--- src/rtl/abro_job_arbiter.sv ---
// abro_job_arbiter
// Round-robin scheduler sharing one ABRO engine among N requesters. A granted
// requester gets one job: first input pulse, GAP_CYC idle cycles, second input
// pulse, wait for O (bounded by TIMEOUT), restart pulse, then a done status.
//
// Ports:
//   clk, reset          clock (rising edge), asynchronous active-high reset
//   i_req[N]            job request levels, sampled only while idle
//   i_order[N]          0: A then B, 1: B then A; latched at grant
//   o_grant[N]          one-hot grant, held from first pulse through done
//   o_done_ok/o_done_err one-cycle job status pulses
//   o_busy              high whenever a job is in progress
//   o_job_cnt[8]        completed job count, wrapping
//   o_abro_a/b/r        engine A, B and restart inputs
//   i_abro_o            engine O output
module abro_job_arbiter #(
    parameter int unsigned N       = 4,
    parameter int unsigned GAP_CYC = 2,
    parameter int unsigned TIMEOUT = 16
) (
    input  logic         clk,
    input  logic         reset,
    input  logic [N-1:0] i_req,
    input  logic [N-1:0] i_order,
    output logic [N-1:0] o_grant,
    output logic         o_done_ok,
    output logic         o_done_err,
    output logic         o_busy,
    output logic [7:0]   o_job_cnt,
    output logic         o_abro_a,
    output logic         o_abro_b,
    output logic         o_abro_r,
    input  logic         i_abro_o
);

    localparam int unsigned IdxW = (N > 1) ? $clog2(N) : 1;

    typedef enum logic [2:0] {
        StIdle, StFirst, StGap, StSecond, StWaitO, StRestart, StDone
    } state_e;

    state_e            r_state, w_state_d;
    logic [7:0]        r_cnt, w_cnt_d;
    logic [IdxW-1:0]   r_win, w_win_d;
    logic [IdxW-1:0]   r_last, w_last_d;
    logic              r_ord, w_ord_d;
    logic              r_ok, w_ok_d;

    logic              w_found;
    logic [IdxW-1:0]   w_pick;
    logic [IdxW-1:0]   w_idx;

    // Round-robin search starting just after the last served requester.
    always_comb begin
        w_found = 1'b0;
        w_pick  = '0;
        w_idx   = '0;
        for (int i = 1; i <= int'(N); i++) begin
            w_idx = IdxW'((int'(r_last) + i) % int'(N));
            if (!w_found && i_req[w_idx]) begin
                w_found = 1'b1;
                w_pick  = w_idx;
            end
        end
    end

    always_comb begin
        w_state_d = r_state;
        w_cnt_d   = r_cnt;
        w_win_d   = r_win;
        w_ord_d   = r_ord;
        w_ok_d    = r_ok;
        w_last_d  = r_last;
        unique case (r_state)
            StIdle: begin
                if (w_found) begin
                    w_win_d   = w_pick;
                    w_ord_d   = i_order[w_pick];
                    w_state_d = StFirst;
                end
            end
            StFirst: begin
                w_cnt_d   = '0;
                w_state_d = (GAP_CYC > 0) ? StGap : StSecond;
            end
            StGap: begin
                if (r_cnt == 8'(GAP_CYC - 1)) begin
                    w_state_d = StSecond;
                end else begin
                    w_cnt_d = r_cnt + 8'd1;
                end
            end
            StSecond: begin
                w_cnt_d   = '0;
                w_state_d = StWaitO;
            end
            StWaitO: begin
                // O wins over timeout on the last allowed cycle.
                if (i_abro_o) begin
                    w_ok_d    = 1'b1;
                    w_state_d = StRestart;
                end else if (r_cnt == 8'(TIMEOUT - 1)) begin
                    w_ok_d    = 1'b0;
                    w_state_d = StRestart;
                end else begin
                    w_cnt_d = r_cnt + 8'd1;
                end
            end
            StRestart: w_state_d = StDone;
            StDone: begin
                w_last_d  = r_win;
                w_state_d = StIdle;
            end
            default: w_state_d = StIdle;
        endcase
    end

    // Outputs are registered from the next state so they line up with it.
    logic [N-1:0] w_grant_d;
    logic         w_busy_d;
    logic         w_a_d;
    logic         w_b_d;

    always_comb begin
        w_busy_d  = (w_state_d != StIdle);
        w_grant_d = w_busy_d ? (N'(1) << w_win_d) : '0;
        w_a_d     = ((w_state_d == StFirst) && !w_ord_d) ||
                    ((w_state_d == StSecond) && w_ord_d);
        w_b_d     = ((w_state_d == StFirst) && w_ord_d) ||
                    ((w_state_d == StSecond) && !w_ord_d);
    end

    always_ff @(posedge clk or posedge reset) begin
        if (reset) begin
            r_state    <= StIdle;
            r_cnt      <= '0;
            r_win      <= '0;
            r_ord      <= 1'b0;
            r_ok       <= 1'b0;
            r_last     <= IdxW'(N - 1);
            o_grant    <= '0;
            o_done_ok  <= 1'b0;
            o_done_err <= 1'b0;
            o_busy     <= 1'b0;
            o_job_cnt  <= '0;
            o_abro_a   <= 1'b0;
            o_abro_b   <= 1'b0;
            o_abro_r   <= 1'b0;
        end else begin
            r_state    <= w_state_d;
            r_cnt      <= w_cnt_d;
            r_win      <= w_win_d;
            r_ord      <= w_ord_d;
            r_ok       <= w_ok_d;
            r_last     <= w_last_d;
            o_grant    <= w_grant_d;
            o_done_ok  <= (w_state_d == StDone) && w_ok_d;
            o_done_err <= (w_state_d == StDone) && !w_ok_d;
            o_busy     <= w_busy_d;
            o_job_cnt  <= o_job_cnt + ((w_state_d == StDone) ? 8'd1 : 8'd0);
            o_abro_a   <= w_a_d;
            o_abro_b   <= w_b_d;
            o_abro_r   <= (w_state_d == StRestart);
        end
    end

endmodule

--- config.mk ---
export PLATFORM = ihp-sg13g2
export DESIGN_NAME = abro_job_arbiter
export DESIGN_NICKNAME = d
export VERILOG_FILES = /design/src/rtl/abro_job_arbiter.sv
export SDC_FILE = /design/constraint.sdc
export NUM_CORES = 1
export LEC_CHECK = 0
export ABC_AREA = 1
export CORE_MARGIN = 20
export CORE_UTILIZATION = 56
export CTS_BUF_LIST = sg13g2_buf_2 sg13g2_buf_4 sg13g2_buf_8
export DETAILED_ROUTE_END_ITERATION = 16
export DONT_BUFFER_PORTS = 1
export PLACE_DENSITY = 0.85
export SLEW_MARGIN = 25
export SYNTH_ARGS = -nofsm -noshare
export SYNTH_HDL_FRONTEND = slang
export SYNTH_SLANG_ARGS = --single-unit
--- constraint.sdc ---
create_clock -name clk -period 3.15 [get_ports clk]
set_input_delay 0.315 -clock clk [delete_from_list [all_inputs] [get_ports clk]]
set_output_delay 0.315 -clock clk [all_outputs]
set_load 0.02 [all_outputs]
[Word-level counts from Yosys, hierarchy flattened]
Cells that the tools add are included.
Operators by class
  eq/ne operators: 15
  mux-type cells: 36
  shifts and indexed selects: 1
  add/subtract/negate cells: 6
  reduce and logical (&&, ||, !) cells: 21
  $lt $le $gt $ge: 5
Operators by type and width (count)
  two-way mux 8 bit: 3
  one-hot mux 8 bit (3 select lines): 1
  one-hot mux 3 bit (6 select lines): 1
  equality test 3 bit, second input constant: 5
  less-than comparator 2 x 3 -> 1 bit, second input constant: 5
  two-way mux 1 bit: 15
  two-way mux 2 bit: 6
  two-way mux 3 bit: 4
  binary-select mux 1 bit (select 2 bit): 5
  equality test 3 x 2 -> 1 bit, second input constant: 3
  logical AND 1 bit: 9
  adder 8 x 1 -> 8 bit: 1
  adder 8 x 1 -> 8 bit, second input constant: 1
  equality test 8 x 1 -> 1 bit, second input constant: 1
  equality test 8 x 4 -> 1 bit, second input constant: 1
  equality test 3 x 1 -> 1 bit, second input constant: 2
  inequality test 2 bit, second input constant: 3
  nonzero test 3 bit: 2
  zero test 1 bit: 5
  adder 2 x 1 -> 2 bit, second input constant: 2
  adder 2 bit, second input constant: 2
  two-way mux 4 bit: 1
  AND reduction 4 bit: 1
  left shift 1 x 2 -> 4 bit, first input constant: 1
  3 further kinds: 4
Storage, ports and cells
  word-level logic and storage cells: 98
  output and inout bits: 18
  bits of input ports: 11
  register bits: 35

[Logic depth before layout (Yosys ltp)]
Gate-level depths: netlist (run 1).
  depth after elaboration: 20
  depth in mapped cells: 16
  gate-level depth less buffers: 15

[Worst setup path after synthesis (run 1)]
OpenSTA, ideal clock, no wires.
  kind: input -> register
  from: input i_req[2]
  to: register o_abro_a
  arrival: 1.082 ns
  path slack: 1.952 ns
  path buffers: 0
  stages on the path: 14
  library setup time: 0.116 ns
  data required time: 3.034 ns
  cells stage by stage: inv_1 > nand2_2 > nand2_2 > nor2_2 > nor2_2 > nand2_1 > nand3_1 > nand2_2 > nand2_1 > nand3_1 > nand3_1 > nand2_2 > nand2_2 > nand2_2
On the way
  longest elaborated chain between the ends: 19
  elaborated cells on any way between the ends: 34
  those cells by class: eq/ne: 2; mux: 22; reduce/logical: 10
RTL lines
  start, declared: line 23  | input logic [N-1:0] i_req,
  binary-select mux 1 bit (select 2 bit): line 60  | if (!w_found && i_req[w_idx]) begin
  two-way mux 1 bit (implied by the code): line 60
  two-way mux 1 bit: line 60
  zero test 1 bit: line 60
  logical AND 1 bit: line 60
  two-way mux 1 bit: line 60
  zero test 1 bit: line 60
  logical AND 1 bit: line 60
  [... 5 more ...]
  two-way mux 1 bit (implied by the code): line 78  | w_ord_d = i_order[w_pick];
  two-way mux 1 bit *: line 76  | if (w_found) begin
  two-way mux 1 bit *: line 74  | unique case (r_state)
  via w_ord_d: line 46  | logic r_ord, w_ord_d;
  zero test 1 bit: line 127  | w_a_d = ((w_state_d == StFirst) && !w_ord_d) ||
  logical AND 1 bit: line 127
  logical OR 1 bit *: line 127
  via w_a_d: line 121  | logic w_a_d;
  end signal, assigned: line 161  | o_abro_a <= w_a_d;
  end, declared: line 30  | output logic o_abro_a,
The timed path passes the listed nets; every way through them passes the cells marked *. The select of a mux whose other input is x is not followed.
A chain may end at the register's enable or synchronous reset.

[Worst setup path after layout (run 1)]
  from: register r_last[0]
  to: register o_abro_a
On the way
  longest elaborated chain between the ends: 20
  elaborated cells on any way between the ends: 38
  those cells by class: add/sub: 4; eq/ne: 2; mux: 22; reduce/logical: 10
RTL lines
  start, declared: line 45  | logic [IdxW-1:0] r_last, w_last_d;
  start signal, assigned: line 140  | r_last <= IdxW'(N - 1);
  start signal, assigned: line 155  | r_last <= w_last_d;
  adder 2 x 1 -> 2 bit: line 59  | w_idx = IdxW'((int'(r_last) + i) % int'(N));
  binary-select mux 1 bit (select 2 bit): line 60
  two-way mux 1 bit (implied by the code): line 60
  two-way mux 1 bit: line 60
  zero test 1 bit: line 60
  logical AND 1 bit: line 60
  two-way mux 1 bit: line 60
  zero test 1 bit: line 60
  [... 6 more ...]
  two-way mux 1 bit (implied by the code): line 78
  two-way mux 1 bit *: line 76
  two-way mux 1 bit *: line 74
  via w_ord_d: line 46
  zero test 1 bit: line 127
  logical AND 1 bit: line 127
  logical OR 1 bit *: line 127
  via w_a_d: line 121
Marked as above.

==> flow_summary.yaml, run 1 <==
run_status:
  status: "finished clean"
setup_path:
  cp_top_family: "simple AND/OR/NAND/NOR gates"
  worstPathCellList: "buf_1, xor2_1, nand2_2, nand2_2, inv_1, nand3_1, nand2_2, nand2_1, nand3_1, nand3_1, nand2_2, nand2_2, nand2_2"
  cp_common_cell: "nand2_2"
  reg2reg_to: "o_abro_a$_DFF_PP0_"
  cpPeakStageDelay_ns: 0.24
  ff2ff_setup_slack_ns: 1.63
  worst-path-buf-inv: 2
  cp_max_fo: 8
  startpoint_type: "register"
  cp-startpoint: "r_last[0]$_DFFE_PP1P_"
  crit_required_ns: 3.25
  r2r_start: "r_last[0]$_DFFE_PP1P_"
  path_class: "reg2reg"
  worst_setup_path_end_kind: "register"
  rr_worst_depth: 13
  worst_ep_arrival_time_ns: 1.62
  slowest_stage: "buf_1"
final_layout:
  num_antenna_cells: 0
  utilization_pct: 62.35
  instances_no_fill: 224
  final.fill_count: 264
  final_layout_size_suffix_gt1_share_pct: 16.07
  areaGrowthSynthToFinish_pct: 4.848
  nets: 232
clocking:
  ctsLongestPathBuffers: 2
  cts.htree.levels: 3
  cts.sinks: 35
  cts-root-buf: "buf_4"
  path_clk_slew_ns: 0.04
  cts_resized: 0
  holdBufCountCts: 0
  clk_latency_ns: 0.21
  cts_buffers: 9
  cts_tree: "built"
  cts_setup_buffers: 0
yosys:
  avgSynthCellArea_um2: 15.70
  synthSimpleGateAreaFrac_pct: 28.41
  ys_ff_latch: 35
  netlist.area_leader.share_pct: 53.27
  syn_area_um2: 3219
  ys_types: 24
  synth_compound_area_share_pct: 6.537
  synth_warnings: 1
  synthFlopType: "dfrbpq_1"
  yosys-top-cells-area: "dfrbpq_1 53%, nand2_1 8.3%, nand2_2 5.4%"
  ys_seq_area_share_pct: 53.27
  synth_comb_area_leader: "simple AND/OR/NAND/NOR gates"
  synth-xor-area-share_pct: 4.510
  yosys.area.top_type: "dfrbpq_1"
  synth.net_count: 216
  netlist_instances: 205
  synth.area.mux_share_pct: 0
timing:
  drv_slew: 0
  worst_pin_slew_ns: 0.3330
  fin_skew_ns: 0.005047
  period_share_pct: 48.40
  drv_fanout: 0
  hold_viol: 0
  grt_setup_unrepaired: "false"
  setup_viol_count_final: 0
  whs_ns: 0.2602
  relSlewSlack_pct: 86.72
  fin_crit_ns: 1.525
  tns_ns: 0
  max_freq_mhz: 655.9
floorplan:
  num_tap_cells: 0
  floorplan.rows: 19
  io_pins: 29
  die_x_um: 115.8
  fp.dieH_um: 115.8
  coreArea_um2: 5412
  dieArea_um2: 13410
  initial_core_util_pct: 59.47
grt:
  use_metal4_pct: 0
  grt_use_metal3_pct: 6.824
  top_usage_layer: "Metal2"
  grt_pass1_wl_um: 7473
  antenna_found_initial: 0
  gr-total-overflow: 0
  grt_use_metal2_pct: 13.91
  grt.total_usage_pct: 4.948
  grt_pass1_vias: 1291
  grt_max_degree: 9
route:
  wire_per_inst_um: 20.91
  routed_wl_um: 4683
  firstDrtPassIters: 4
  drc: 0
  ant_nets: 0
  vias_per_cell: 5.714
  vias: 1280
  drt_iter0_markers: 28
placement:
  place_congestion: 0.4996
  dp.cells: 210
  numPortBuffers: 0
  dp_hpwl_um: 3716
power:
  cellPowerDensity_nw_per_um2: 468.2
  peakVddDrop_mv: 3.864
  p_leak_nw: 146.7
  fin_total_pwr_mw: 1.580
hold_path:
  hold-path-endpoint: "r_ok$_DFF_PP0_"
  min_from: "i_abro_o"
  min_path_type: "in2reg"
  hold_path_depth: 2
flow_run:
  max-cap-violations: 0
-- worst max path at each step --
stage                            to  slack (ns)  depth (start not counted)
6_report         o_abro_a$_DFF_PP0_        1.63                         13
5_1_grt        o_grant[2]$_DFF_PP0_        1.49                         10
4_1_cts          o_abro_a$_DFF_PP0_        1.62                         14
3_5_place_dp     o_abro_a$_DFF_PP0_        1.64                         14
3_3_place_gp     o_abro_a$_DFF_PP0_        1.66                         13
2_1_floorplan    o_abro_a$_DFF_PP0_        1.95                         14
-- cell usage in the layout (no fill, tap or decap), drive strengths merged, types with 2 or more instances in the layout --
master  synthesis  final
a21o            2      2
a21oi           4      4
a22oi           2      2
buf             1     15
dfrbpq         35     35
inv            31     36
nand2          53     53
nand3          16     16
nor2           26     26
nor2b           3      3
nor3            3      3
nor4            2      2
o21ai          14     14
xnor2           5      5
xor2            5      5
-- cell type report --
cell class | count | area, um2 | area share [%]
sequential | 35 | 1715 | 50.81
multi-input combinational | 138 | 1270 | 37.63
inverter | 31 | 188.7 | 5.591
clock buffer | 9 | 130.6 | 3.871
timing repair buffer | 6 | 43.55 | 1.290
clock inverter | 5 | 27.22 | 0.8065
-- through the flow --
stage	area, um2	setup WS [ns]
2_1_floorplan	3219	1.952
3_3_place_gp	3217	1.664
3_5_place_dp	3217	1.639
4_1_cts	3375	1.624
5_1_grt	3375	1.487
6_report	3375	1.625
-- power breakdown --
group          internal [mW]  switching (mW)
registers              0.795          0.0948
clock network          0.109           0.100
logic                  0.172           0.309
total                   1.08           0.504
-- cell families (layout without fill, tap and decap cells) --
logic type / after synthesis / after routing
flip-flops: 35 / 35
AND/OR/NAND/NOR: 106 / 106
XOR/XNOR: 10 / 10
buffers and inverters: 32 / 51
AO/OA/AOI/OAI: 22 / 22
-- sequential cells by signal (all words and copies together) (netlist names) --
name	flops
r_state	3
o_done_err	1
o_job_cnt	8
o_busy	1
o_abro_a	1
r_ord	1
o_abro_b	1
r_ok	1
o_grant	4
r_cnt	8
o_done_ok	1
r_last	2
r_win	2
o_abro_r	1
-- routing by layer --
metal   up-vias  share of wire (%)  routed length, um
Metal1      707                  -                  -
Metal2      551                 60               2812
Metal3       22                 38               1767
Metal4        0                2.2                103
Metal5        -                  0                  0
-- Yosys cell counts, types with 2 or more instances --
| cell | n |
|---|---|
| a22oi_1 | 2 |
| o21ai_1 | 14 |
| a21o_1 | 2 |
| nand2_1 | 37 |
| nand2_2 | 16 |
| nor2b_2 | 2 |
| xor2_1 | 5 |
| nor3_1 | 3 |
| dfrbpq_1 | 35 |
| nand3_1 | 16 |
| inv_1 | 28 |
| nor4_1 | 2 |
| a21oi_1 | 4 |
| xnor2_1 | 5 |
| nor2_1 | 20 |
| nor2_2 | 6 |
(Power assumes the default switching activity.)
==> run 2: changes to the inputs <==
--- a/config.mk
+++ b/config.mk
@@ -5,13 +5,13 @@
 export SDC_FILE = /design/constraint.sdc
 export NUM_CORES = 1
 export LEC_CHECK = 0
-export ABC_AREA = 1
+export ABC_AREA = 0
 export CORE_MARGIN = 20
 export CORE_UTILIZATION = 56
 export CTS_BUF_LIST = sg13g2_buf_2 sg13g2_buf_4 sg13g2_buf_8
 export DETAILED_ROUTE_END_ITERATION = 16
 export DONT_BUFFER_PORTS = 1
-export PLACE_DENSITY = 0.85
+export PLACE_DENSITY = 0.88
 export SLEW_MARGIN = 25
 export SYNTH_ARGS = -nofsm -noshare
 export SYNTH_HDL_FRONTEND = slang
==> constraint.sdc (replaced) <==
create_clock -name clk -period 1.2 [get_ports clk]
set_input_delay 0.12 -clock clk [delete_from_list [all_inputs] [get_ports clk]]
set_output_delay 0.12 -clock clk [all_outputs]
set_load 0.02 [all_outputs]
==> flow_summary.yaml, run 2 <==
run_status:
  status: "finished clean"
yosys:
  synthFlopType: "dfrbpq_1"
  synth.net_count: 210
  ys_types: 30
  netlist.area_leader.share_pct: 51.87
  netlist_instances: 199
  yosys-top-cells-area: "dfrbpq_1 52%, o21ai_1 5.2%, nand2_1 4.8%"
  avgSynthCellArea_um2: 16.61
  ys_ff_latch: 35
  ys_top_cells_by_count: "35 x dfrbpq_1, 22 x nand2_1, 20 x nor2_1, 19 x o21ai_1, 13 x a22oi_1"
  synth.most_common_cell: "dfrbpq_1"
  syn_area_um2: 3306
  synth_warnings: 1
  ys_seq_area_share_pct: 51.87
  yosys.area.top_type: "dfrbpq_1"
timing:
  relSlewSlack_pct: 90.15
  worst_pin_slew_ns: 0.2469
  fin_skew_ns: 0.006559
  drv_fanout: 0
  setup_viol_count_final: 0
  hold_viol: 0
  fin_crit_ns: 1.121
  drv_slew: 0
  period_share_pct: 93.41
  max_freq_mhz: 892.1
clocking:
  cts-root-buf: "buf_4"
  ctsLongestPathBuffers: 2
  cts.htree.levels: 3
  cts_buffers: 9
  clk_latency_ns: 0.22
  path_clk_slew_ns: 0.04
  holdBufCountCts: 0
  cts.sinks: 35
  cts_tree: "built"
power:
  cellPowerDensity_nw_per_um2: 1107
  p_leak_nw: 133.3
  peakVddDrop_mv: 7.018
route:
  drt_iter0_markers: 71
  dr_wl_metal4_um: 186
  firstDrtPassIters: 5
  wl_metal2_um: 3114
  wl_metal3_um: 2423
  ant_nets: 0
  vias_per_cell: 6.337
  drc: 0
  wire_per_inst_um: 23.62
  routed_wl_um: 5740
  vias: 1540
placement:
  dp_hpwl_um: 4500
  place_congestion: 0.5014
  dp.cells: 227
  numPortBuffers: 0
grt:
  use_metal4_pct: 0
  grt.total_usage_pct: 5.894
  grt_pass1_wl_um: 9086
  grt_use_metal3_pct: 8.952
  grt_max_degree: 9
  top_usage_layer: "Metal2"
  grt_use_metal2_pct: 15.46
  antenna_found_initial: 0
  grt_pass1_vias: 1494
  gr-total-overflow: 0
setup_path:
  rr_worst_depth: 6
  path_class: "reg2reg"
  ff2ff_setup_slack_ns: 0.08
  crit_required_ns: 1.29
  cpPeakStageDelay_ns: 0.20
  cp-startpoint: "r_state[1]$_DFF_PP0_"
  reg2reg_to: "o_job_cnt[7]$_DFF_PP0_"
  r2r_start: "r_state[1]$_DFF_PP0_"
  slowest_stage: "dfrbpq_1"
  worstSetupEndpoint: "o_job_cnt[7]$_DFF_PP0_"
  startpoint_type: "register"
  worst_ep_arrival_time_ns: 1.21
  cp_max_fo: 4
  worstPathCellList: "nand3b_1, nor2_2, and3_1, and2_2, nand4_1, xnor2_1"
  worst_setup_path_end_kind: "register"
final_layout:
  final.fill_count: 256
  final_cell_mix: "30 x buf_1, 28 x dfrbpq_1, 22 x nand2_1"
  nets: 251
  areaGrowthSynthToFinish_pct: 12.51
  instances_no_fill: 243
  multi_input_area_um2: 1479
  final-seq-area_um2: 1727
  num_antenna_cells: 0
  utilization_pct: 67.86
  final_common_cell: "buf_1"
  reg_top3: "o_job_cnt: 8 flops, r_cnt: 8 flops, o_grant: 4 flops"
  final_layout_size_suffix_gt1_share_pct: 12.35
floorplan:
  fp.dieH_um: 116.8
  num_tap_cells: 0
  die_x_um: 116.8
  dieArea_um2: 13650
  coreArea_um2: 5481
  floorplan.rows: 19
  initial_core_util_pct: 60.31
  io_pins: 29
flow_run:
  max-cap-violations: 0
hold_path:
  min_path_type: "in2reg"
[run 2: cells by family (layout without fill, tap and decap cells)]
kind of cell	count (synthesis)	in the layout	share of synthesized area, %
AOI/OAI and AO/OA	43	43	13.05
xor gates and xnor gates	8	8	3.513
buffers and inverters	16	60	4.007
DFF	35	35	51.87
muxes	4	4	2.196
and+or+nand+nor	93	93	25.36
[run 2: final cells by class]
cell class | instances | area share, %
timing repair buffer | 36 | 8.098
multi-input combinational | 148 | 39.76
sequential | 35 | 46.44
clock buffer | 9 | 3.512
clock inverter | 5 | 0.7317
inverter | 10 | 1.463
[run 2: worst min path at each step]
stage	from	to	slack (ns)	depth (start not counted)
4_1_cts	i_abro_o	r_ok$_DFF_PP0_	0.02	2
3_5_place_dp	i_abro_o	r_ok$_DFF_PP0_	0.25	2
2_1_floorplan	i_abro_o	r_ok$_DFF_PP0_	0.24	2
6_report	i_abro_o	r_ok$_DFF_PP0_	0.04	2
5_1_grt	i_abro_o	r_ok$_DFF_PP0_	0.03	2
3_3_place_gp	i_abro_o	r_ok$_DFF_PP0_	0.25	2
[run 2: stage by stage]
step | setup WS, ns | hold slack [ns] | power (mW) | area [um2] | TNS (ns)
after floorplan | 0.04498 | 0.2448 | 3.117 | 3306 | 0
after CTS | 0.02932 | 0.02296 | 4.040 | 3652 | 0
after global placement | 0.06194 | 0.2509 | 3.436 | 3495 | 0
after global routing | -0.004533 | 0.02827 | 4.323 | 3720 | -0.004533
after detailed placement | 0.04369 | 0.2495 | 3.479 | 3495 | 0
final | 0.07903 | 0.04053 | 4.118 | 3720 | 0
[run 2: routing by layer]
metal	up-vias	share of wire (%)
Metal1	804	-
Metal2	688	54
Metal3	46	42
Metal4	2	3.2
Metal5	-	0.28
[run 2: what timing repair did]
| action | in CTS | in global routing |
|---|---|---|
| endpoints found under the setup margin | 0 | 11 |
| gates resized for setup | 0 | 15 |
| setup buffers | 0 | 2 |
[run 2: where the power goes]
group	switching, mW	internal (mW)	total [mW]
Clock	0.272	0.287	0.560
Combinational	0.730	0.534	1.26
Sequential	0.227	2.07	2.29
Total	1.23	2.89	4.12
[run 2: worst max-delay path, delay by kind of cell (launching register included)]
family / cells / cell delay (ns)
XOR/XNOR: 1 / 0.12
flip-flops: 1 / 0.20
AND/OR/NAND/NOR: 5 / 0.67
==> run 3: changes to the inputs <==
--- a/config.mk
+++ b/config.mk
@@ -7,11 +7,12 @@
 export LEC_CHECK = 0
 export ABC_AREA = 0
 export CORE_MARGIN = 20
-export CORE_UTILIZATION = 56
+export CORE_UTILIZATION = 27
 export CTS_BUF_LIST = sg13g2_buf_2 sg13g2_buf_4 sg13g2_buf_8
 export DETAILED_ROUTE_END_ITERATION = 16
 export DONT_BUFFER_PORTS = 1
-export PLACE_DENSITY = 0.88
+export PLACE_DENSITY = 0.53
+export SKIP_LAST_GASP = 1
 export SLEW_MARGIN = 25
 export SYNTH_ARGS = -nofsm -noshare
 export SYNTH_HDL_FRONTEND = slang
==> flow_summary.yaml, run 3 (synthesis gave the netlist of run 2 again) <==
power:
  switchingPower_mw: 1.247
  p_comb_share_pct: 31.6
  cellPowerDensity_nw_per_um2: 1095
  p_leak_nw: 507.9
  clkPwrFrac_pct: 13.5
  netSwitchingFraction_pct: 30.03
  peakVddDrop_mv: 9.958
  intPower_mw: 2.905
  fin_total_pwr_mw: 4.153
  seqPwrFrac_pct: 55.0
setup_path:
  r2r_start: "r_last[1]$_DFFE_PP1P_"
  worst_ep_arrival_time_ns: 1.25
  crit_required_ns: 1.30
  ff2ff_setup_slack_ns: 0.05
  worst_setup_path_end_kind: "register"
  rr_worst_depth: 7
  reg2reg_to: "o_abro_a$_DFF_PP0_"
  startpoint_type: "register"
  cp_max_fo: 7
  path_class: "reg2reg"
timing:
  relSlewSlack_pct: 89.06
  worst_pin_slew_ns: 0.2744
  grt_setup_unrepaired: "true"
  hold_viol: 0
  tns_ns: 0
  fin_crit_ns: 1.145
  period_share_pct: 95.46
  setup_viol_count_final: 0
  fin_skew_ns: 0.003726
  drv_fanout: 0
  max_freq_mhz: 873.0
  drv_slew: 0
floorplan:
  fp.dieH_um: 150.7
  dieArea_um2: 22700
  floorplan.rows: 28
  die_x_um: 150.7
  initial_core_util_pct: 28.29
  coreArea_um2: 11680
  io_pins: 29
  num_tap_cells: 0
grt:
  grt_pass1_wl_um: 9835
  grt_pass1_vias: 1548
  antenna_found_initial: 0
  gr-total-overflow: 0
  grt.total_usage_pct: 3.922
  grt_max_degree: 9
final_layout:
  multi_input_area_um2: 1477
  areaGrowthSynthToFinish_pct: 14.76
  final.fill_count: 775
  instances_no_fill: 253
  final-seq-area_um2: 1724
  reg_top3: "o_job_cnt: 8 flops, r_cnt: 8 flops, o_grant: 4 flops"
  final_common_cell: "buf_1"
  nets: 261
  final_cell_mix: "39 x buf_1, 30 x dfrbpq_1, 22 x nand2_1"
  final_area_um2: 3794
  num_antenna_cells: 0
  utilization_pct: 32.47
  final_layout_size_suffix_gt1_share_pct: 11.46
hold_path:
  hold_path_depth: 2
  min_path_type: "in2reg"
  min_from: "i_abro_o"
  hold-path-endpoint: "r_ok$_DFF_PP0_"
route:
  drt_iter0_markers: 61
  ant_nets: 0
  firstDrtPassIters: 4
  vias_per_cell: 6.134
  vias: 1552
  drc: 0
  routed_wl_um: 6250
  wire_per_inst_um: 24.70
clocking:
  clk_latency_ns: 0.22
  cts.sinks: 35
  cts-root-buf: "buf_4"
  path_clk_slew_ns: 0.04
  cts_buffers: 9
  cts_tree: "built"
  ctsLongestPathBuffers: 2
  cts.htree.levels: 3
run_status:
  status: "finished clean"
placement:
  numPortBuffers: 0
  dp.cells: 234
  dp_hpwl_um: 4777
  placed_area_um2: 3562
  place_congestion: 0.4688
flow_run:
  max-cap-violations: 0
[run 3: cell count changes in the layout (fill, tap and decap cells not counted), sizes merged]
cell,previous run,this run
buf,45,55
[run 3: through the flow]
stage | hold WS, ns | setup WS [ns]
after floorplan | 0.2448 | 0.04498
after global placement | 0.2554 | -0.08929
after detailed placement | 0.2552 | -0.08321
after CTS | 0.01765 | 0.02282
after global routing | 0.02911 | -0.03119
final | 0.03729 | 0.05454
[run 3: layer usage]
layer,global-route usage [%],routed length [um],up-vias
Metal1,-,-,825
Metal3,6.445,2929,13
Metal5,0,0,-
Metal2,9.596,3244,714
Metal4,0,76,0
[run 3: what timing repair did]
| action | 4_1_cts | 5_1_grt |
|---|---|---|
| setup buffers | 2 | 3 |
| pin swaps | 0 | 11 |
| gates resized for setup | 1 | 10 |
| setup endpoints to repair | 5 | 13 |
| hold buffers | 0 | 0 |
[run 3: how the worst max path moves through the flow]
stage,startpoint,endpoint,slack (ns),cells past startpoint
2_1_floorplan,r_state[1]$_DFF_PP0_,o_job_cnt[7]$_DFF_PP0_,0.04,7
3_3_place_gp,r_last[1]$_DFFE_PP1P_,o_abro_a$_DFF_PP0_,-0.09,6
3_5_place_dp,r_last[1]$_DFFE_PP1P_,o_abro_a$_DFF_PP0_,-0.08,6
4_1_cts,r_last[1]$_DFFE_PP1P_,o_abro_a$_DFF_PP0_,0.02,7
5_1_grt,r_cnt[4]$_DFFE_PP0P_,r_cnt[1]$_DFFE_PP0P_,-0.03,6
6_report,r_last[1]$_DFFE_PP1P_,o_abro_a$_DFF_PP0_,0.05,7
[run 3: area by class of cell]
type | count | area share [%]
Clock buffer | 9 | 3.443
Clock inverter | 5 | 0.7174
Inverter | 10 | 1.435
Multi-Input combinational cell | 148 | 38.93
Sequential cell | 35 | 45.43
Timing Repair Buffer | 46 | 10.04
[run 3: critical path, cell delays in order, from the launching register on]
cell	delay, ns
dfrbpq_2	0.23
mux2_1	0.18
a22oi_1	0.09
o21ai_1	0.08
buf_4	0.10
mux2_1	0.16
nor3_2	0.05
or3_1	0.15
[run 3: power groups by stage]
stage | clock (mW) | sequential [mW] | combinational [mW]
after floorplan | 0 | 2.28 | 0.835
after global placement | 0 | 2.29 | 1.25
after detailed placement | 0 | 2.30 | 1.25
after CTS | 0.582 | 2.29 | 1.27
after global routing | 0.629 | 2.32 | 1.47
final | 0.559 | 2.28 | 1.31
